File: src/rtl/fetch_pkg.sv
// fetch_pkg: types and constants shared by the instruction-fetch stage.
// Holds the fetch FSM state encoding, the fetch-buffer entry layout and
// the instruction size used for sequential PC advance.
package fetch_pkg;

  typedef enum logic [1:0] {
    RUN  = 2'd0,
    HALT = 2'd1,
    TRAP = 2'd2
  } fetch_state_t;

  typedef struct packed {
    logic [31:0] inst;
    logic [31:0] pc;
  } fetch_entry_t;

  localparam logic [31:0] INST_BYTES = 32'd4;

  // Word index presented to instruction memory for a byte address.
  function automatic logic [31:0] word_index(input logic [31:0] byte_addr);
    return {2'b00, byte_addr[31:2]};
  endfunction

endpackage

File: src/rtl/fetch_buffer.sv
// fetch_buffer: 2-entry circular FIFO of {inst, pc} between instruction
// memory and the decoder. Flush empties it in one cycle; push and pop in
// the same cycle are legal even when full (the slot being freed is reused).
module fetch_buffer
  import fetch_pkg::*;
(
  input  logic         clk,
  input  logic         rst,
  input  logic         push,
  input  logic         pop,
  input  logic         flush,
  input  fetch_entry_t push_entry,
  output logic [1:0]   count,
  output logic         head_valid,
  output fetch_entry_t head_entry
);

  fetch_entry_t mem_r [2];
  logic         head_r;
  logic         tail_r;
  logic [1:0]   count_r;
  logic [1:0]   count_nxt_s;

  // Next occupancy from the push/pop pair; simultaneous push and pop keeps it.
  always_comb begin
    count_nxt_s = count_r;
    case ({push, pop})
      2'b10:   count_nxt_s = count_r + 2'd1;
      2'b01:   count_nxt_s = count_r - 2'd1;
      default: count_nxt_s = count_r;
    endcase
  end

  // Storage, pointers and count; flush drops everything, contents are stale.
  always_ff @(posedge clk) begin
    if (!rst) begin
      mem_r[0] <= '0;
      mem_r[1] <= '0;
      head_r   <= 1'b0;
      tail_r   <= 1'b0;
      count_r  <= 2'd0;
    end else if (flush) begin
      head_r   <= 1'b0;
      tail_r   <= 1'b0;
      count_r  <= 2'd0;
    end else begin
      if (push) begin
        mem_r[tail_r] <= push_entry;
        tail_r        <= ~tail_r;
      end
      if (pop) begin
        head_r <= ~head_r;
      end
      count_r <= count_nxt_s;
    end
  end

  assign count      = count_r;
  assign head_valid = (count_r != 2'd0);
  assign head_entry = mem_r[head_r];

endmodule

File: src/rtl/fetch_unit.sv
// fetch_unit: instruction-fetch stage. Owns the PC, drives the word address
// of instruction memory, captures returned words into fetch_buffer and hands
// them to the decoder over valid/ready. Redirects flush the buffer and win
// over push and pop. Fetch stops once the PC runs past IMEM_DEPTH words.
// Optional feature macro: FETCH_MISALIGN_TRAP_EN -- when defined, a redirect
// with a non-zero low address pair enters TRAP instead of being aligned.
module fetch_unit
  import fetch_pkg::*;
#(
  parameter logic [31:0] RESET_PC   = 32'h0000_0000,
  parameter int unsigned IMEM_DEPTH = 1001
) (
  input  logic        clk,
  input  logic        rst,
  output logic [31:0] imem_addr,
  input  logic [31:0] imem_inst,
  input  logic        redirect_valid,
  input  logic [31:0] redirect_pc,
  output logic        out_valid,
  input  logic        out_ready,
  output logic [31:0] out_inst,
  output logic [31:0] out_pc,
  output logic        fetch_halt,
  output logic        trap_o
);

  fetch_state_t state_r;
  fetch_state_t state_nxt_s;
  logic [31:0]  pc_r;
  logic [31:0]  pc_nxt_s;
  logic [31:0]  pc_inc_s;
  logic [31:0]  target_s;
  logic         push_s;
  logic         pop_s;
  logic         pop_eff_s;
  logic         flush_s;
  logic [1:0]   count_s;
  logic         head_valid_s;
  fetch_entry_t head_entry_s;
  fetch_entry_t push_entry_s;

  // True when a byte address maps inside instruction memory.
  function automatic logic in_range(input logic [31:0] byte_addr);
    return word_index(byte_addr) < 32'(IMEM_DEPTH);
  endfunction

`ifdef FETCH_MISALIGN_TRAP_EN
  logic misalign_s;
  assign misalign_s = (redirect_pc[1:0] != 2'b00);
  assign target_s   = redirect_pc;
`else
  assign target_s   = redirect_pc & 32'hFFFF_FFFC;
`endif

  assign pc_inc_s     = pc_r + INST_BYTES;
  assign pop_s        = head_valid_s & out_ready;
  assign push_entry_s = '{inst: imem_inst, pc: pc_r};

  // Next state, next PC and buffer controls; redirect overrides push and pop.
  always_comb begin
    state_nxt_s = state_r;
    pc_nxt_s    = pc_r;
    push_s      = 1'b0;
    pop_eff_s   = 1'b0;
    flush_s     = 1'b0;
    if (redirect_valid) begin
      flush_s  = 1'b1;
      pc_nxt_s = target_s;
`ifdef FETCH_MISALIGN_TRAP_EN
      if (misalign_s) begin
        state_nxt_s = TRAP;
      end else if (in_range(target_s)) begin
        state_nxt_s = RUN;
      end else begin
        state_nxt_s = HALT;
      end
`else
      if (in_range(target_s)) begin
        state_nxt_s = RUN;
      end else begin
        state_nxt_s = HALT;
      end
`endif
    end else begin
      pop_eff_s = pop_s;
      case (state_r)
        RUN: begin
          if ((count_s < 2'd2) || pop_s) begin
            push_s   = 1'b1;
            pc_nxt_s = pc_inc_s;
            if (in_range(pc_inc_s)) begin
              state_nxt_s = RUN;
            end else begin
              state_nxt_s = HALT;
            end
          end else begin
            state_nxt_s = RUN;
          end
        end
        HALT:    state_nxt_s = HALT;
        TRAP:    state_nxt_s = TRAP;
        default: state_nxt_s = HALT;
      endcase
    end
  end

  // State and PC registers.
  always_ff @(posedge clk) begin
    if (!rst) begin
      state_r <= RUN;
      pc_r    <= RESET_PC;
    end else begin
      state_r <= state_nxt_s;
      pc_r    <= pc_nxt_s;
    end
  end

  fetch_buffer u_fetch_buffer (
    .clk        (clk),
    .rst        (rst),
    .push       (push_s),
    .pop        (pop_eff_s),
    .flush      (flush_s),
    .push_entry (push_entry_s),
    .count      (count_s),
    .head_valid (head_valid_s),
    .head_entry (head_entry_s)
  );

  assign imem_addr  = word_index(pc_r);
  assign out_valid  = head_valid_s;
  assign out_inst   = head_entry_s.inst;
  assign out_pc     = head_entry_s.pc;
  assign fetch_halt = (state_r == HALT);
`ifdef FETCH_MISALIGN_TRAP_EN
  assign trap_o     = (state_r == TRAP);
`else
  assign trap_o     = 1'b0;
`endif

endmodule

File: config.mk
export PLATFORM = ihp-sg13g2
export DESIGN_NAME = fetch_unit
export DESIGN_NICKNAME = d
export VERILOG_FILES = /design/src/rtl/fetch_pkg.sv /design/src/rtl/fetch_buffer.sv /design/src/rtl/fetch_unit.sv
export SDC_FILE = /design/constraint.sdc
export NUM_CORES = 1
export LEC_CHECK = 0
export BUFFER_PORTS_ARGS = -buffer_cell sg13g2_buf_1
export CORE_UTILIZATION = 46
export DETAILED_ROUTE_END_ITERATION = 10
export PLACE_DENSITY = 0.7
export SLEW_MARGIN = 5
export SYNTH_ARGS = -nofsm -noshare
export SYNTH_HDL_FRONTEND = slang
export SYNTH_SLANG_ARGS = --single-unit
export TNS_END_PERCENT = 100
File: constraint.sdc
create_clock -name clk -period 1.4 [get_ports clk]
set_input_delay 0.14 -clock clk [delete_from_list [all_inputs] [get_ports clk]]
set_output_delay 0.14 -clock clk [all_outputs]
set_load 0.05 [all_outputs]
File: ihp-sg13g2_excerpts/config.mk
# Some lines of ihp-sg13g2/config.mk
# The design's config.mk overrides what is set with ?=.
export DONT_USE_CELLS += \
sg13g2_lgcp_1 \
sg13g2_sighold \
sg13g2_slgcp_1 \
sg13g2_dfrbp_2
export IO_PLACER_V ?= Metal2
export IO_PLACER_H ?= Metal3
export MIN_ROUTING_LAYER    ?= Metal2
export MAX_ROUTING_LAYER    ?= Metal5
File: ihp-sg13g2_excerpts/tech.lef
# Some lines of ihp-sg13g2/lef/sg13g2_tech.lef
LAYER Metal1
  TYPE ROUTING ;
  DIRECTION HORIZONTAL ;
  PITCH 0.42 ;
  WIDTH 0.16 ;
END Metal1
LAYER Metal2
  TYPE ROUTING ;
  DIRECTION VERTICAL ;
  PITCH 0.48 ;
  WIDTH 0.20 ;
END Metal2
LAYER Metal3
  TYPE ROUTING ;
  DIRECTION HORIZONTAL ;
  PITCH 0.42 ;
  WIDTH 0.20 ;
END Metal3
LAYER Metal4
  TYPE ROUTING ;
  DIRECTION VERTICAL ;
  PITCH 0.48 ;
  WIDTH 0.20 ;
END Metal4
LAYER Metal5
  TYPE ROUTING ;
  DIRECTION HORIZONTAL ;
  PITCH 0.42 ;
  WIDTH 0.20 ;
END Metal5
# Some lines of ihp-sg13g2/lef/sg13g2_stdcell.lef
SITE CoreSite
  CLASS CORE ;
  SIZE 0.48 BY 3.78 ;
END CoreSite
File: ihp-sg13g2_excerpts/setRC.tcl
# Some lines of ihp-sg13g2/setRC.tcl
# kohm/um and pF/um, for estimates until the routed wires are extracted.
set_layer_rc -layer Metal2 -resistance 2.53519E-03 -capacitance 1.69121E-04
set_layer_rc -layer Metal3 -resistance 1.54329E-03 -capacitance 1.82832E-04
set_layer_rc -layer Metal4 -resistance 6.31424E-04 -capacitance 1.66454E-04
set_layer_rc -layer Metal5 -resistance 6.84051E-04 -capacitance 8.57431E-05
set_wire_rc -signal -resistance 2.07259E-03 -capacitance 1.73072E-04
set_wire_rc -clock -resistance 2.48603E-03 -capacitance 1.44812E-04
File: ihp-sg13g2_excerpts/cells.lib
/* Excerpt of the cell library that the flow read, with its values unchanged. Cells: for some kinds
   of gate, the type with the most instances after synthesis of run 1. It also covers part of the
   worst setup path after synthesis of run 1. Some of that path's arcs have their delay table, with
   only the index points near the path's slews and loads. Where several tables fit an arc's edges,
   the slowest sets its delay; tables that set no delay on this path are left out. The other tables
   are samples, cut to their first index points. Other cells, attributes and tables are omitted. */
/* ihp-sg13g2/lib/sg13g2_stdcell_typ_1p20V_25C.lib */
library (sg13g2_stdcell_typ_1p20V_25C) {
  delay_model : table_lookup;
  capacitive_load_unit (1,pf);
  leakage_power_unit : "1pW";
  time_unit : "1ns";
  voltage_unit : "1V";
  nom_temperature : 25;
  nom_voltage : 1.2;
  operating_conditions (sg13g2_stdcell_typ_1p20V_25C) {
    process : 1;
    temperature : 25;
    voltage : 1.2;
  }
  power_lut_template (POWER_7x7ds1) {
    variable_1 : input_transition_time;
    variable_2 : total_output_net_capacitance;
  }
  lu_table_template (TIMING_DELAY_7x7ds1) {
    variable_1 : input_net_transition;
    variable_2 : total_output_net_capacitance;
  }
  power_lut_template (passive_POWER_7x1ds1) {
    variable_1 : input_transition_time;
  }
  cell (sg13g2_buf_1) {
    area : 7.2576;
    cell_leakage_power : 110.317;
    pin (X) {
      direction : "output";
      function : "A";
      max_capacitance : 0.3;
    }
    pin (A) {
      direction : "input";
      capacitance : 0.00226339;
    }
  }
  cell (sg13g2_buf_4) {
    area : 14.5152;
    pin (X) {
      direction : "output";
      function : "A";
      max_capacitance : 1.2;
      timing () {
        related_pin : "A";
        timing_sense : positive_unate;
        timing_type : combinational;
        cell_fall (TIMING_DELAY_7x7ds1) {
          index_1 ("0.0186, 0.0966");
          index_2 ("0.001, 0.0936, 0.156");
          values ( \
            "0.0624446, 0.126646, 0.162059", \
            "0.0998451, 0.165055, 0.200625" \
          );
        }
      }
    }
    pin (A) {
      direction : "input";
      capacitance : 0.00370215;
    }
  }
  cell (sg13g2_dfrbpq_1) {
    area : 48.9888;
    cell_leakage_power : 510.516;
    pin (Q) {
      direction : "output";
      function : "IQ";
      max_capacitance : 0.3;
      timing () {
        related_pin : "CLK";
        timing_sense : non_unate;
        timing_type : rising_edge;
        cell_rise (TIMING_DELAY_7x7ds1) {
          index_1 ("0.0186, 0.0966");
          index_2 ("0.039, 0.0648");
          values ( \
            "0.264872, 0.336742", \
            "0.303134, 0.374646" \
          );
        }
      }
    }
    pin (CLK) {
      direction : "input";
      capacitance : 0.00276968;
      internal_power () {
        rise_power (passive_POWER_7x1ds1) {
          index_1 ("0.0186, 0.0966");
          values ( \
            "0.0110468, 0.0106605" \
          );
        }
      }
    }
    pin (D) {
      direction : "input";
      capacitance : 0.00141962;
    }
    pin (RESET_B) {
      direction : "input";
      capacitance : 0.00508666;
    }
    ff (IQ,IQN) {
      clear : "RESET_B'";
      clocked_on : "CLK";
      next_state : "D";
    }
  }
  cell (sg13g2_inv_1) {
    area : 5.4432;
    cell_leakage_power : 63.0032;
    pin (Y) {
      direction : "output";
      function : "!(A)";
      max_capacitance : 0.3;
    }
    pin (A) {
      direction : "input";
      capacitance : 0.00286745;
    }
  }
  cell (sg13g2_mux2_1) {
    area : 18.144;
    pin (X) {
      direction : "output";
      function : "(!S*A0)+(S*A1)";
      max_capacitance : 0.3;
      timing () {
        related_pin : "S";
        timing_sense : negative_unate;
        timing_type : combinational;
        when : "(A0 * !A1)";
        cell_fall (TIMING_DELAY_7x7ds1) {
          index_1 ("0.0966, 0.174");
          index_2 ("0.001, 0.0234");
          values ( \
            "0.171992, 0.237997", \
            "0.193266, 0.259153" \
          );
        }
      }
    }
    pin (A0) {
      direction : "input";
      capacitance : 0.00278055;
    }
    pin (A1) {
      direction : "input";
      capacitance : 0.00288461;
    }
    pin (S) {
      direction : "input";
      capacitance : 0.00505031;
    }
  }
  cell (sg13g2_nand2_1) {
    area : 7.2576;
    cell_leakage_power : 81.2456;
    pin (Y) {
      direction : "output";
      function : "!(A*B)";
      max_capacitance : 0.3;
      internal_power () {
        related_pin : "B";
        rise_power (POWER_7x7ds1) {
          index_1 ("0.0186, 0.0966");
          index_2 ("0.001, 0.0234, 0.039");
          values ( \
            "0.00191815, 0.00206323, 0.00203896", \
            "0.00176814, 0.00192937, 0.00193448" \
          );
        }
      }
    }
    pin (A) {
      direction : "input";
      capacitance : 0.00288593;
    }
    pin (B) {
      direction : "input";
      capacitance : 0.00297812;
    }
  }
  cell (sg13g2_nand4_1) {
    area : 10.8864;
    pin (Y) {
      direction : "output";
      function : "!(A*B*C*D)";
      max_capacitance : 0.3;
      timing () {
        related_pin : "D";
        timing_sense : negative_unate;
        timing_type : combinational;
        cell_fall (TIMING_DELAY_7x7ds1) {
          index_1 ("0.0186, 0.0966, 0.174");
          index_2 ("0.001, 0.0234, 0.039");
          values ( \
            "0.0829563, 0.26089, 0.383439", \
            "0.108794, 0.289985, 0.412895", \
            "0.1265, 0.313436, 0.436884" \
          );
        }
      }
    }
    pin (A) {
      direction : "input";
      capacitance : 0.00287103;
    }
    pin (B) {
      direction : "input";
      capacitance : 0.00301034;
    }
    pin (C) {
      direction : "input";
      capacitance : 0.00302907;
    }
    pin (D) {
      direction : "input";
      capacitance : 0.00299934;
    }
  }
  cell (sg13g2_nor2_1) {
    area : 7.2576;
    pin (Y) {
      direction : "output";
      function : "!(A+B)";
      max_capacitance : 0.3;
      timing () {
        related_pin : "A";
        timing_sense : negative_unate;
        timing_type : combinational;
        cell_rise (TIMING_DELAY_7x7ds1) {
          index_1 ("0.0186, 0.0966");
          index_2 ("0.001, 0.0234");
          values ( \
            "0.0419479, 0.172917", \
            "0.0656106, 0.20404" \
          );
        }
      }
    }
    pin (A) {
      direction : "input";
      capacitance : 0.00304068;
    }
    pin (B) {
      direction : "input";
      capacitance : 0.00291906;
    }
  }
  cell (sg13g2_nor4_2) {
    area : 21.7728;
    pin (Y) {
      direction : "output";
      function : "!(A+B+C+D)";
      max_capacitance : 0.6;
      timing () {
        related_pin : "B";
        timing_sense : negative_unate;
        timing_type : combinational;
        cell_rise (TIMING_DELAY_7x7ds1) {
          index_1 ("0.0186, 0.0966");
          index_2 ("0.001, 0.0468");
          values ( \
            "0.106402, 0.381209", \
            "0.131772, 0.407908" \
          );
        }
      }
    }
    pin (A) {
      direction : "input";
      capacitance : 0.00575888;
    }
    pin (B) {
      direction : "input";
      capacitance : 0.00571716;
    }
    pin (C) {
      direction : "input";
      capacitance : 0.00567206;
    }
    pin (D) {
      direction : "input";
      capacitance : 0.00553397;
    }
  }
  cell (sg13g2_o21ai_1) {
    area : 9.072;
    cell_leakage_power : 126.64;
    pin (Y) {
      direction : "output";
      function : "!((A1+A2)*B1)";
      max_capacitance : 0.3;
    }
    pin (A1) {
      direction : "input";
      capacitance : 0.00337155;
    }
    pin (A2) {
      direction : "input";
      capacitance : 0.0033406;
    }
    pin (B1) {
      direction : "input";
      capacitance : 0.00320963;
    }
  }
  cell (sg13g2_or4_1) {
    area : 14.5152;
    pin (X) {
      direction : "output";
      function : "(A+B+C+D)";
      max_capacitance : 0.3;
      timing () {
        related_pin : "A";
        timing_sense : positive_unate;
        timing_type : combinational;
        cell_fall (TIMING_DELAY_7x7ds1) {
          index_1 ("0.0966, 0.174, 0.3294");
          index_2 ("0.001, 0.0234");
          values ( \
            "0.21251, 0.299456", \
            "0.231399, 0.318971", \
            "0.259576, 0.349301" \
          );
        }
      }
    }
    pin (A) {
      direction : "input";
      capacitance : 0.00258785;
    }
    pin (B) {
      direction : "input";
      capacitance : 0.00249715;
    }
    pin (C) {
      direction : "input";
      capacitance : 0.00246439;
    }
    pin (D) {
      direction : "input";
      capacitance : 0.00238229;
    }
  }
}
[Cells and area after synthesis of run 1, for the excerpt's cell types]
Instances and area
  nand2_1: count 267, total area 1937.8 sq um
  o21ai_1: count 208, total area 1887.0 sq um
  dfrbpq_1: count 161, total area 7887.2 sq um
  inv_1: count 75, total area 408.2 sq um
  buf_1: count 34, total area 246.8 sq um
  nor2_1: count 27, total area 196.0 sq um
  nand4_1: count 12, total area 130.6 sq um
  mux2_1: count 9, total area 163.3 sq um
  buf_4: count 7, total area 101.6 sq um
  nor4_2: count 6, total area 130.6 sq um
  or4_1: count 3, total area 43.5 sq um
  types not in the excerpt (23): count 191, total area 2465.8 sq um
  total: count 1000, total area 15598.4 sq um

[Slew, load and delay along the worst setup path after synthesis of run 1]
No wires, ideal clock.
Launch
  kind: register to register
  clock arrival at the launching flip-flop: 0.0000 ns
Arcs
  dfrbpq_1: pins CLK->Q, edges rise->rise, slew at the input 0.0000 ns, load 0.0587 pF, arc delay 0.3107 ns, output arrival 0.3107 ns
  buf_8: pins A->X, edges rise->rise, slew at the input 0.2446 ns, load 0.0207 pF, arc delay 0.1427 ns, output arrival 0.4534 ns
  nand4_1: pins D->Y, edges rise->fall, slew at the input 0.0345 ns, load 0.0084 pF, arc delay 0.1472 ns, output arrival 0.6006 ns
  or4_1: pins A->X, edges fall->fall, slew at the input 0.1296 ns, load 0.0036 pF, arc delay 0.2305 ns, output arrival 0.8311 ns
  buf_4: pins A->X, edges fall->fall, slew at the input 0.0448 ns, load 0.0286 pF, arc delay 0.0942 ns, output arrival 0.9253 ns
  buf_16: pins A->X, edges fall->fall, slew at the input 0.0372 ns, load 0.0446 pF, arc delay 0.0797 ns, output arrival 1.0050 ns
  nor4_2: pins B->Y, edges fall->rise, slew at the input 0.0249 ns, load 0.0051 pF, arc delay 0.1330 ns, output arrival 1.1381 ns
  mux2_1: pins S->X, edges rise->fall, slew at the input 0.1283 ns, load 0.0031 pF, arc delay 0.1868 ns, output arrival 1.3249 ns
  nor2_1: pins A->Y, edges fall->rise, slew at the input 0.0358 ns, load 0.0014 pF, arc delay 0.0496 ns, output arrival 1.3744 ns
At the end point
  arrival time: 1.3744 ns
  required time: 1.2795 ns
  slack: -0.0949 ns

==> results.md, run 1 <==
- The worst setup path is launched from a register.
- In this run the vertical extent of the chip is 219 microns.
- The total congestion overflow after global routing is 0.
- Counting every sink on the clock net gives 161.
- From synthesis to final layout, the design area changed by 34.7%.
- The H-tree level count is 5.
- The minimum period implied by the final worst setup slack is 1.36 ns.
- The via count of the first global-routing pass is 8099.
- The site row count is 48.
- The mapped netlist covers 15600 sq um.
- The flow ran to the end, but the final reports show violations.
- The finished cells cover 21000 sq um.
- The flow inserted 0 tap cells.
- The final wirelength is 33200 microns.
- After detailed routing, the number of remaining DRC violations is 0.
- Data on the critical path arrives at its endpoint at 1.61 ns.
- For this run, the number of Yosys warnings is 1.
- The power density over the cells is 601 nW/um^2.
- The layout net count is 1544.
- The initial antenna violation count is 0.
- Summed over all nets, wire length on Metal4 after detailed routing comes to 1130 microns.
- Headroom to the max-slew limit came out at 89.3%.
- Measured against the total synthesized area, the mux share comes to 1.05%.
- The delay of the slowest cell on the worst path is 0.23 ns.
- The worst voltage drop across the vdd grid is 0.0185 V.
- The library cell used most frequently in the layout, excluding fill and tap cells, is sg13g2_nand2_1.
- Measured along the x axis, the die boundary spans 219 microns.
- The largest delay contributor family on the critical path is simple AND/OR/NAND/NOR gates.
- The die area is 48000 sq um.
- The final reports fail on max-fanout violations.
- The top-level port count is 167.
- The core region is 33400 sq um.
- After detailed routing, the Metal3 layer carries 15100 microns of wire.
- The cell area reported after detailed placement is 18400 sq um.
- The simple-gate portion of the synthesized area is 21.3%.
- The proportion of layout cells with a drive suffix above 1 is 11.8%.
- The weighted congestion at the end of routability-driven global placement is 0.556.
- The root cell of the clock tree is sg13g2_buf_8.
- Summing the areas of all compound-gate instances in the mapped netlist gives 13.5% of the synthesized area.
- Dividing the detail-routed wire length by the instance count gives 22.5 microns.
- The count of state elements after synthesis is 161.
- The first global-routing pass estimated 52300 microns of wire.
- For this run, the detailed router's first-pass iteration total came to 5.
- The critical path goes through nand4_1 > or4_1 > buf_4 > buf_2 > buf_1 > nor4_2 > and3_1 > nor3_2.
- STA classifies the critical path endpoint as a register.
- The reported leakage power is 927 nW.
- The layout has 1699 filler cells.
- Each instance of the synthesized netlist takes up on average 15.6 sq um.
- The TritonCTS clock tree is built.
- For the pin with the worst max-slew slack, the measured transition is 0.269 ns.
- The final HPWL from detailed placement is 25300 microns.
- In this run, CTS created clock tree buffers numbering 49.
- Leaving out fill and tap cells, the most frequent cells in the layout are sg13g2_nand2_1, sg13g2_buf_1, sg13g2_o21ai_1, sg13g2_tiehi, sg13g2_dfrbpq_1.
- Once the floorplan was initialized, standard cells occupied 46.8% of the core.
- The count of routing violations after the opening detailed-route iteration is 299.
- The critical path contains buffers and inverters numbering 3 combined.
- The reported max-cap violation count is 0.
- The global routing usage summed across all routing layers is 9.26%.
- The number of inserted diodes is 0.
- The number of different library cells used by synthesis comes to 34.
- The maximum clock frequency is 0.734 GHz.
- The worst setup path is of the reg -> reg kind.
- Once detail routing completed, the nets flagged for antenna violations numbered 0.
- After clock tree synthesis, the clock-pin slew on the worst setup and hold paths is 0.03 ns.
- The design draws 12.6 mW.
- The max-fanout violation count is 1.
- For the worst-skew pair, the clock arrives at the later sink with an insertion delay of 0.37 ns.
- The via total after detailed routing is 7795.
- The via density per instance is 5.27.
- The type of the tightest min-delay check is in -> reg.
- The count of final max-slew check failures is 0.
- The slowest stage of the critical path is the sg13g2_or4_1 cell.
- The buffer levels on the longest clock path is 3.
- The xor-xnor portion of the synthesized cell area is 1.86%.
- The pin count of the biggest net entering global routing is 17.
- In the finished design, the share of the clock period the worst path needs comes to 97.3%.
- The required time of the critical path is 1.65 ns.
- The number of endpoints with negative hold slack in the final report came to 0.
- Of the synthesized area, sequential elements account for 50.6%.
- The dominant combinational cell family by area after synthesis is simple AND/OR/NAND/NOR gates.
- The final setup violation count is 0.
- In this run the tool buffered the top-level ports with 159 buffer cells.
- The cell count after synthesis came out at 1000.
- Along the worst path, the maximum fanout reaches 5.
- The worst clock skew is 0.00664 ns.
- The most instantiated flip-flop cell in the synthesis netlist is sg13g2_dfrbpq_1.
- The Metal2 layer wirelength in the final routing is 17000 microns.
## metrics by stage
| step | std cells | hold slack, ns | setup WS [ns] | util [%] | setup TNS (ns) |
|---|---|---|---|---|---|
| final | 1478 | 0.0203 | 0.0377 | 63.0 | 0 |
| after global routing | 1478 | 0.00849 | -0.0109 | 63.0 | -0.0214 |
| after CTS | 1474 | 0.000859 | 0.00261 | 62.5 | 0 |
| after detailed placement | 1369 | 0.286 | 0.00652 | 55.2 | 0 |
| after global placement | 1369 | 0.273 | 0.0338 | 55.2 | 0 |
| after floorplan | 1164 | 0.236 | 0.00206 | - | 0 |
## state kept, by name, summed over array words and instances (netlist names), named ones only
signal	flops
u_fetch_buffer.count	2
pc_r	30
u_fetch_buffer.mem_r	124
u_fetch_buffer.head_r	1
u_fetch_buffer.tail_r	1
state_r	2
## power breakdown
part	switching, mW	total, mW	internal, mW
clock	1.54	4.95	3.41
sequential	0.0560	6.52	6.46
combinational	0.741	1.16	0.417
## what timing repair did
action,CTS,global route
hold buffers,52,0
endpoints found under the hold margin,84,0
setup buffers,0,4
pin swaps,1,8
gates resized for setup,15,25
setup endpoints to repair,26,48
## synthesized netlist by cell type (4+ instances only)
master	count	area, sq um
sg13g2_buf_1	34	247
sg13g2_mux2_1	9	163
sg13g2_nor4_2	6	131
sg13g2_nor2_1	27	196
sg13g2_and3_1	5	63.5
sg13g2_dfrbpq_1	161	7890
sg13g2_nor4_1	13	142
sg13g2_inv_1	75	408
sg13g2_nor2b_1	6	54.4
sg13g2_a21oi_1	23	209
sg13g2_nand4_1	12	131
sg13g2_buf_8	31	731
sg13g2_nand3_1	14	127
sg13g2_o21ai_1	208	1890
sg13g2_nand2b_1	4	36.3
sg13g2_or2_1	5	45.4
sg13g2_nand2_1	267	1940
sg13g2_and2_1	9	81.6
sg13g2_buf_4	7	102
sg13g2_nor3_1	19	172
sg13g2_xnor2_1	19	276
sg13g2_buf_2	25	227
## final timing paths
path                          startpoint                          end  slack, ns  cells after the start
max                              pc_r[7]                     pc_r[27]       0.04                      8
min reg2reg  u_fetch_buffer.mem_r[1][14]  u_fetch_buffer.mem_r[1][14]       0.29                      2
min                                  rst      u_fetch_buffer.count[1]       0.02                      3
max reg2reg                      pc_r[7]                     pc_r[27]       0.04                      8
## kinds of logic after synthesis
group                  Yosys count
AO/OA/AOI/OAI                  232
XOR/XNOR                        20
buffers and inverters          175
flip-flops                     161
multiplexers                     9
other                            2
AND/OR/NAND/NOR                401
## routing by layer
| metal | GRT usage [%] | vias to the layer above | part of all wire (%) |
|---|---|---|---|
| Metal5 | 0 | - | 0.030 |
| Metal4 | 0.421 | 2 | 3.4 |
| Metal3 | 15.3 | 179 | 45 |
| Metal2 | 22.1 | 3440 | 51 |
| Metal1 | - | 4174 | - |
## worst reg2reg max path: stages (launching register included)
cell             delay (ns)
sg13g2_dfrbpq_2        0.18
sg13g2_nand4_1         0.19
sg13g2_or4_1           0.23
sg13g2_buf_4           0.11
sg13g2_buf_2           0.09
sg13g2_buf_1           0.09
sg13g2_nor4_2          0.15
sg13g2_and3_1          0.16
sg13g2_nor3_2          0.04
## cell type report
cell class              instances  area (sq um)  area share, %
tie cells                     166          1200           5.74
multi-input cells             662          5900           28.1
clock buffers                  52          1530           7.26
clock inverters                 1          5.44         0.0259
flip-flops and latches        161          7920           37.7
inverters                      76           415           1.98
repair buffers                360          4030           19.2
No activity file was read; power rests on OpenSTA's default activity.
==> run 2: changes to the inputs <==
Settings changed: CORE_UTILIZATION 46 to 42, PLACE_DENSITY 0.7 to 0.65.
==> results.md, run 2 (synthesized netlist as in run 1, its figures left out) <==
- The Metal2 layer wirelength in the final routing is 17500 microns (+3.3%).
- The reported leakage power is 1090 nW (+18%).
- The insertion delay of the later-clocked pin in the worst-skew pair came to 0.37 ns (about the same).
- The core box area came to 36300 sq um (+8.8%).
- The proportion of layout cells with a drive suffix above 1 was 11.4% (-0.42 points).
- Setup repair after global routing could not meet its margin everywhere.
- The final setup violation count is 0 (unchanged).
- The global-route wire length before repair is 51800 microns (-0.91%).
- The total congestion overflow after global routing is 0 (unchanged).
- The data arrival time of the critical path is 1.55 ns (-0.06 ns).
- The H-tree level count came to 5 (unchanged).
- The die area came to 51900 sq um (+8.0%).
- The final reports fail on max-fanout violations.
- The quantity of I/O buffers inserted on ports came to 159 (unchanged).
- The category of the critical setup timing path is reg -> reg.
- The site row count was 50 (+4.2%).
- The min-delay analysis places its worst path in the category in -> reg.
- The initial antenna violation count is 0 (unchanged).
- The clock net sink count is 161 (unchanged).
- The weighted congestion at the end of routability-driven global placement is 0.545 (-1.9%).
- The top cell types in the final layout, fill and taps aside, are sg13g2_nand2_1, sg13g2_buf_1, sg13g2_o21ai_1, sg13g2_tiehi, sg13g2_dfrbpq_1.
- The mean routed wirelength per cell came to 22.5 microns (+0.31%).
- The die outline width was 228 microns (+3.9%).
- The Metal3 wirelength from detailed routing came to 15000 microns (-0.46%).
- The final wirelength is 33300 microns (+0.44%).
- The highest-delay cell along the critical path is sg13g2_and4_1.
- The number of flip-flops in the largest register came to 124 (unchanged).
- The pre-CTS setup slack is 0.0584 ns (+0.0518 ns).
- The pin count of the biggest net entering global routing is 17 (unchanged).
- The via count of the first global-routing pass is 8013 (-1.1%).
- The length of routed Metal4 wiring is 796 microns (-30%).
- The minimum period implied by the final worst setup slack is 1.31 ns (-0.0540 ns).
- The number of tapcells is 0 (unchanged).
- The first-pass detailed-route iteration total is 5 (unchanged).
- The number of fill cells is 2004 (+18%).
- The buffer levels on the longest clock path is 3 (unchanged).
- STA classifies the critical path startpoint as a register.
- The number of buffers created by CTS was 49 (unchanged).
- The flow ran to the end, but the final reports show violations.
- The cell sitting at the root of the clock tree is a sg13g2_buf_8.
- The maximum clock frequency is 0.764 GHz (+4.1%).
- The total negative setup slack came to 0 ns (unchanged).
- The count of routing violations after the opening detailed-route iteration is 288 (-3.7%).
- The global routing usage summed across all routing layers is 8.58% (-0.69 points).
- The number of endpoints with negative hold slack in the final report is 0 (unchanged).
- The worst voltage drop across the vdd grid is 0.0161 V (-13%).
- The top-level port count is 167 (unchanged).
- The number of nets with antenna violations after routing is 0 (unchanged).
- The largest register by flop count is u_fetch_buffer.mem_r.
- TritonCTS built the clock tree.
- The area of the multi-input gates is 5900 sq um (about the same).
- The final HPWL from detailed placement is 25800 microns (+1.7%).
- The critical path goes through buf_1 > and4_1 > nand2_1 > buf_1 > nor4_1 > xnor2_1 > a21oi_1.
- The post-route worst hold slack is 0.0238 ns (+0.00348 ns).
- The maximum fanout count along the critical path is 7 (+2).
- The layout net count is 1547 (+0.19%).
- The overall die height came to 228 microns (+3.9%).
- The post-route DRC violation count is 0 (unchanged).
- The post-route core utilization is 57.5% (-5.5 points).
- The slack of the critical path is 0.0917 ns (+0.0540 ns).
- The reported max-cap violation count came to 0 (unchanged).
- The kind of cell with the highest combined delay along the critical path is simple AND/OR/NAND/NOR gates.
- The dominant cell type by count on the critical path is sg13g2_buf_1.
- The combined buffer and inverter count along the critical path is 2 (-1).
- The delay of the slowest cell on the worst path came to 0.22 ns (about the same).
- The required time of the critical path is 1.64 ns (about the same).
- The worst max-slew margin expressed relative to the limit is 89.2% (-0.11 points).
- The commonest non-fill, non-tap cell in the layout is sg13g2_nand2_1.
- The transition time at the pin with the least slew margin is 0.271 ns (+0.00274 ns).
- The power density over the cells is 603 nW/um^2 (+0.34%).
- The total power draw is 12.6 mW (-0.39%).
- The sequential cell area in the final layout is 7920 sq um (unchanged).
- From synthesis to final layout, the design area changed by 33.7%.
- The max-fanout violation count was 1 (unchanged).
- The count of final max-slew check failures is 0 (unchanged).
- The largest registers in the layout are u_fetch_buffer.mem_r: 124 flops, pc_r: 30 flops.
- The final cycle utilization of the critical path is 93.4% (-3.9 points).
- The clock edge transition at the registers on the reported setup and hold paths was 0.03 ns (about the same).
- The via density per instance is 5.20 (-1.4%).
- The via total after detailed routing is 7699 (-1.2%).
- The worst clock skew came to 0.00561 ns (-0.00103 ns).
- STA classifies the critical path endpoint as a register.
- The starting density of the core is 43.0% (-3.8 points).
- The number of inserted diodes is 0 (unchanged).
[run 2: changes by cell type in the layout (fill, tap and decap cells not counted)]
cell	delta
sg13g2_buf_8	-9
sg13g2_buf_2	+2
sg13g2_nand2_1	-1
sg13g2_dlygate4sd3_1	-3
sg13g2_nor3_1	+1
sg13g2_nand2_2	+1
sg13g2_nor3_2	-1
sg13g2_buf_4	+1
sg13g2_buf_1	+11
[run 2: worst paths after layout]
kind	cells past startpoint	startpoint	slack [ns]	end
hold reg to reg	2	state_r[1]	0.29	state_r[1]
hold / removal	4	redirect_pc[4]	0.02	pc_r[4]
setup / recovery	7	pc_r[9]	0.09	pc_r[15]
setup reg to reg	7	pc_r[9]	0.09	pc_r[15]
[run 2: routing by layer]
layer,part of all wire [%],global-route usage [%],vias to the layer above
Metal5,0,0,-
Metal2,53,20.7,3407
Metal3,45,14.1,118
Metal4,2.4,0.143,0
Metal1,-,-,4174
[run 2: metrics by stage]
stage / instances / area (sq um)
global route: 1480 / 20900
detailed placement: 1374 / 18400
global placement: 1374 / 18400
floorplan: 1164 / 16800
CTS: 1473 / 20700
finish: 1480 / 20900
[run 2: worst register-to-register path, delay by kind of cell, from the launching register on]
kind            cells  stage delay (ns)
compound gates      1             0.07
xor+xnor            1             0.13
buf+inv             2             0.28
flops               1             0.18
simple gates        3             0.52
[run 2: area by class of cell]
cell class                 count  share of cell area (%)
inverter                      76                    1.99
multi-input combinational    662                    28.3
clock buffer                  51                    7.28
clock inverter                 1                  0.0261
tie                          166                    5.78
timing repair buffer         363                    18.7
sequential                   161                    38.0
[run 2: where the power goes]
group	total [mW]	internal, mW	switching (mW)
Clock	4.92	3.40	1.52
Sequential	6.52	6.46	0.0532
Combinational	1.15	0.400	0.747
[run 2: repair_timing]
action | 4_1_cts | 5_1_grt
setup endpoints to repair | 48 | 37
hold buffers | 46 | 3
pin swaps | 0 | 5
hold endpoints to repair | 78 | 3
resized for setup | 13 | 24
setup buffers | 1 | 4
==> run 3: changes to the inputs <==
Settings changed: ABC_AREA set to 1, PLACE_DENSITY 0.65 to 0.66, SETUP_SLACK_MARGIN set to 0.02.
==> results.md, run 3 <==
- The synthesized-area fraction occupied by ao, oa, aoi and oai cells is 16.6% (+3.1 points).
- The worst clock skew is 0.00574 ns (+0.000127 ns).
- The number of fill cells is 1778 (-11%).
- The first element of the critical path is pc_r[3].
- The worst voltage drop across the vdd grid was 0.0205 V (+27%).
- The buffer levels on the longest clock path is 3 (unchanged).
- The flow ran to the end, but the final reports show violations.
- The xor-xnor portion of the synthesized cell area is 0.601% (-1.3 points).
- The core box area is 33600 sq um (-7.4%).
- The slack of the critical path is -0.477 ns (-0.569 ns).
- The number of inserted diodes is 0 (unchanged).
- Among all stages on the critical path, the largest delay is contributed by sg13g2_dfrbpq_2.
- The sequential-to-total area share from yosys stat is 54.4% (+3.9 points).
- The delay of the slowest cell on the worst path came to 0.20 ns (-0.02 ns).
- The worst max-slew margin expressed relative to the limit is 86.3% (-2.9 points).
- The proportion of power drawn by the clock network is 39.3% (+0.2 points).
- The signal on the critical path passes through nand2_2 > nor3_2 > nand4_1 > nor3_2 > nand4_1 > nor3_2 > nand4_1 > nor3_2 > nand3_1 > nand2_1 > nand2_1 > nand2_1 > nand2_1 > nor2b_2 > nor2b_1.
- The pin count of the biggest net entering global routing is 17 (unchanged).
- The insertion delay of the later-clocked pin in the worst-skew pair came to 0.37 ns (about the same).
- The data arrival time of the critical path was 2.13 ns (+0.58 ns).
- The weighted congestion at the end of routability-driven global placement was 0.567 (+4.0%).
- The most frequent cell after synthesis is sg13g2_nand2_1.
- The count of state elements after synthesis was 161 (unchanged).
- The power density over the cells is 598 nW/um^2 (-0.94%).
- The transition time at the pin with the least slew margin was 0.344 ns (+0.0726 ns).
- The clock net sink count is 161 (unchanged).
- In the synthesized netlist, the cells that appear most often are sg13g2_nand2_1, sg13g2_o21ai_1, sg13g2_dfrbpq_1, sg13g2_inv_1, sg13g2_buf_1.
- The overall die height came to 221 microns (-3.1%).
- The global routing usage summed across all routing layers is 9.24% (+0.67 points).
- The internal power was 10.2 mW (-0.27%).
- The maximum clock frequency is 0.533 GHz (-30%).
- The net switching power of the design is 2.33 mW (+0.72%).
- The maximum fanout count along the critical path is 4 (-3).
- The launch instance of the worst register-to-register path is pc_r[3].
- Setup repair after global routing could not meet its margin everywhere.
- The commonest non-fill, non-tap cell in the layout is sg13g2_buf_1.
- The final cycle utilization of the critical path was 134% (+41 points).
- The largest total area in the synthesized netlist belongs to sg13g2_dfrbpq_1.
- The die outline width is 221 microns (-3.1%).
- The number of cells on the worst hold path was 3 (-1).
- The library cells used most frequently in the layout, excluding fill and tap cells, are sg13g2_buf_1, sg13g2_nand2_1, sg13g2_o21ai_1, sg13g2_tiehi, sg13g2_dfrbpq_1.
- The clock edge transition at the registers on the reported setup and hold paths is 0.03 ns (about the same).
- The total congestion overflow after global routing was 0 (unchanged).
- The cell area reported after detailed placement is 18400 sq um (about the same).
- The worst hold path terminates at pc_r[29].
- The layout net count is 1598 (+3.3%).
- The post-route worst hold slack is 0.0324 ns (+0.00862 ns).
- The largest register by flop count is u_fetch_buffer.mem_r.
- The netlist area before placement is 14500 sq um (-7.1%).
- The H-tree level count is 5 (unchanged).
- In the post-synthesis netlist, the biggest area contributors are sg13g2_dfrbpq_1, sg13g2_nand2_1, sg13g2_o21ai_1.
- The simple-gate portion of the synthesized area is 19.5% (-1.8 points).
- The number of buffers created by CTS is 49 (unchanged).
- The number of distinct standard cells referenced by the synthesized netlist came to 29 (-15%).
- The reported leakage power came to 929 nW (-15%).
- The mean routed wirelength per cell was 22.4 microns (-0.79%).
- The setup slack of the worst register-to-register path is -0.48 ns (-0.57 ns).
- The fraction of synthesized area in multiplexers came to 0% (-1.0 points).
- The starting density of the core came to 43.1% (+0.12 points).
- The path depth of the worst reg2reg path was 15 (+8).
- The number of flip-flops in the largest register is 124 (unchanged).
- From synthesis to final layout, the design area changed by 45.1%.
- The via density per instance is 5.17 (-0.56%).
- The share of power burned in registers is 51.6% (-0.2 points).
- The kind of capture point of the worst setup path is a register.
- The count of routing violations after the opening detailed-route iteration came to 414 (+44%).
- The via total after detailed routing is 7920 (+2.9%).
- The global-route wire length before repair is 52600 microns (+1.6%).
- The final reports fail on max-fanout violations, negative setup slack.
- The number of endpoints with negative hold slack in the final report is 0 (unchanged).
- The largest delay contributor family on the critical path is simple AND/OR/NAND/NOR gates.
- The top-level port count was 167 (unchanged).
- The most instantiated flip-flop cell in the synthesis netlist is sg13g2_dfrbpq_1.
- The min-delay analysis places its worst path in the category in -> reg.
- The post-route DRC violation count is 0 (unchanged).
- The fraction of synthesized cell area taken by the top area cell type is 54.4% (+3.9 points).
- The final design instance area without fill was 21000 sq um (+0.86%).
- The number of nets with antenna violations after routing was 0 (unchanged).
- After synthesis, the largest family of logic cells by area is simple AND/OR/NAND/NOR gates.
- The sequential cell area in the final layout is 7910 sq um (-0.18%).
- The number of instances in the synthesized netlist is 988 (-1.2%).
- The Yosys warning count is 1 (unchanged).
- The die area is 48700 sq um (-6.0%).
- The category of the critical setup timing path is reg -> reg.
- The area of the multi-input gates is 5440 sq um (-7.8%).
- The minimum period implied by the final worst setup slack is 1.88 ns (+0.569 ns).
- The final HPWL from detailed placement is 26000 microns (+0.83%).
- In this run the critical register-to-register path is captured at state_r[0].
- The combined buffer and inverter count along the critical path was 0 (-2).
- The post-route core utilization came to 62.6% (+5.1 points).
- The number of tapcells is 0 (unchanged).
- The root cell of the clock tree is sg13g2_buf_8.
- The mean post-synth cell area is 14.7 sq um (-6.0%).
- The first-pass detailed-route iteration total is 5 (unchanged).
- The largest registers in the layout are u_fetch_buffer.mem_r: 124 flops, pc_r: 30 flops.
- The via count of the first global-routing pass is 8220 (+2.6%).
- The worst hold path begins at redirect_pc[29].
- The final wirelength is 34200 microns (+2.6%).
- The proportion of layout cells with a drive suffix above 1 is 14.7% (+3.3 points).
- The initial antenna violation count is 0 (unchanged).
- The total negative setup slack was -3.88 ns (-3.88 ns).
- The quantity of I/O buffers inserted on ports is 159 (unchanged).
- The site row count is 48 (-4.0%).
- The final setup violation count came to 16 (+16).
- The TritonCTS clock tree is built.
- The reported max-cap violation count is 0 (unchanged).
- STA classifies the critical path startpoint as a register.
- The combinational group share of total power came to 9.1% (about the same).
- The required time of the critical path is 1.65 ns (about the same).
- The count of final max-slew check failures was 0 (unchanged).
- The max-fanout violation count is 1 (unchanged).
- The switching part of the total came to 18.6% (+0.15 points).
-- run 3: cells by family after synthesis --
| family | count (synthesis) |
|---|---|
| compound gates | 258 |
| xor+xnor | 6 |
| buf+inv | 208 |
| flops | 161 |
| other cells | 2 |
| simple gates | 353 |
-- run 3: final cells by class --
cell class              instances  share of cell area, %
repair buffers                393                   19.9
tie cells                     166                   5.73
inverters                     142                   3.72
clock buffers                  51                   7.22
flip-flops and latches        161                   37.6
multi-input cells             617                   25.8
clock inverters                 1                 0.0259
-- run 3: metal layers --
layer | routed length (microns) | track usage [%]
Metal2 | 17400 | 21.9
Metal3 | 15800 | 15.6
Metal4 | 974 | 0.0902
Metal5 | 3 | 0
-- run 3: worst max-delay path by stage --
stage	to	depth (start not counted)	slack [ns]
2_1_floorplan	state_r[0]	14	-0.50
3_5_place_dp	state_r[0]	15	-0.48
4_1_cts	state_r[0]	20	-0.42
6_report	state_r[0]	15	-0.48
3_3_place_gp	state_r[0]	17	-0.45
5_1_grt	state_r[0]	16	-0.59
-- run 3: power groups by stage --
stage	logic, mW	clock network [mW]	registers [mW]
floorplan	0.529	0	6.61
global placement	1.01	0	6.53
detailed placement	1.02	0	6.54
CTS	1.10	4.99	6.48
global route	1.24	5.21	6.49
finish	1.14	4.94	6.49
-- run 3: repair_timing --
item | 4_1_cts | 5_1_grt
hold buffers | 33 | 0
pin swaps | 10 | 17
setup endpoints to repair | 65 | 159
cloned | 0 | 0
setup buffers | 20 | 17
gates resized for setup | 47 | 74
endpoints found under the hold margin | 65 | 0
-- run 3: per-stage QoR --
step	instances	setup slack, ns	power [mW]
final	1531	-0.477	12.6
after detailed placement	1423	-0.476	7.56
after CTS	1522	-0.417	12.6
after floorplan	1152	-0.499	7.14
after global placement	1423	-0.455	7.55
after global routing	1531	-0.591	13.0
-- run 3: worst min-delay path: stages --
cell	delay, ns
sg13g2_buf_1	0.06
sg13g2_a22oi_1	0.09
sg13g2_a21oi_1	0.07
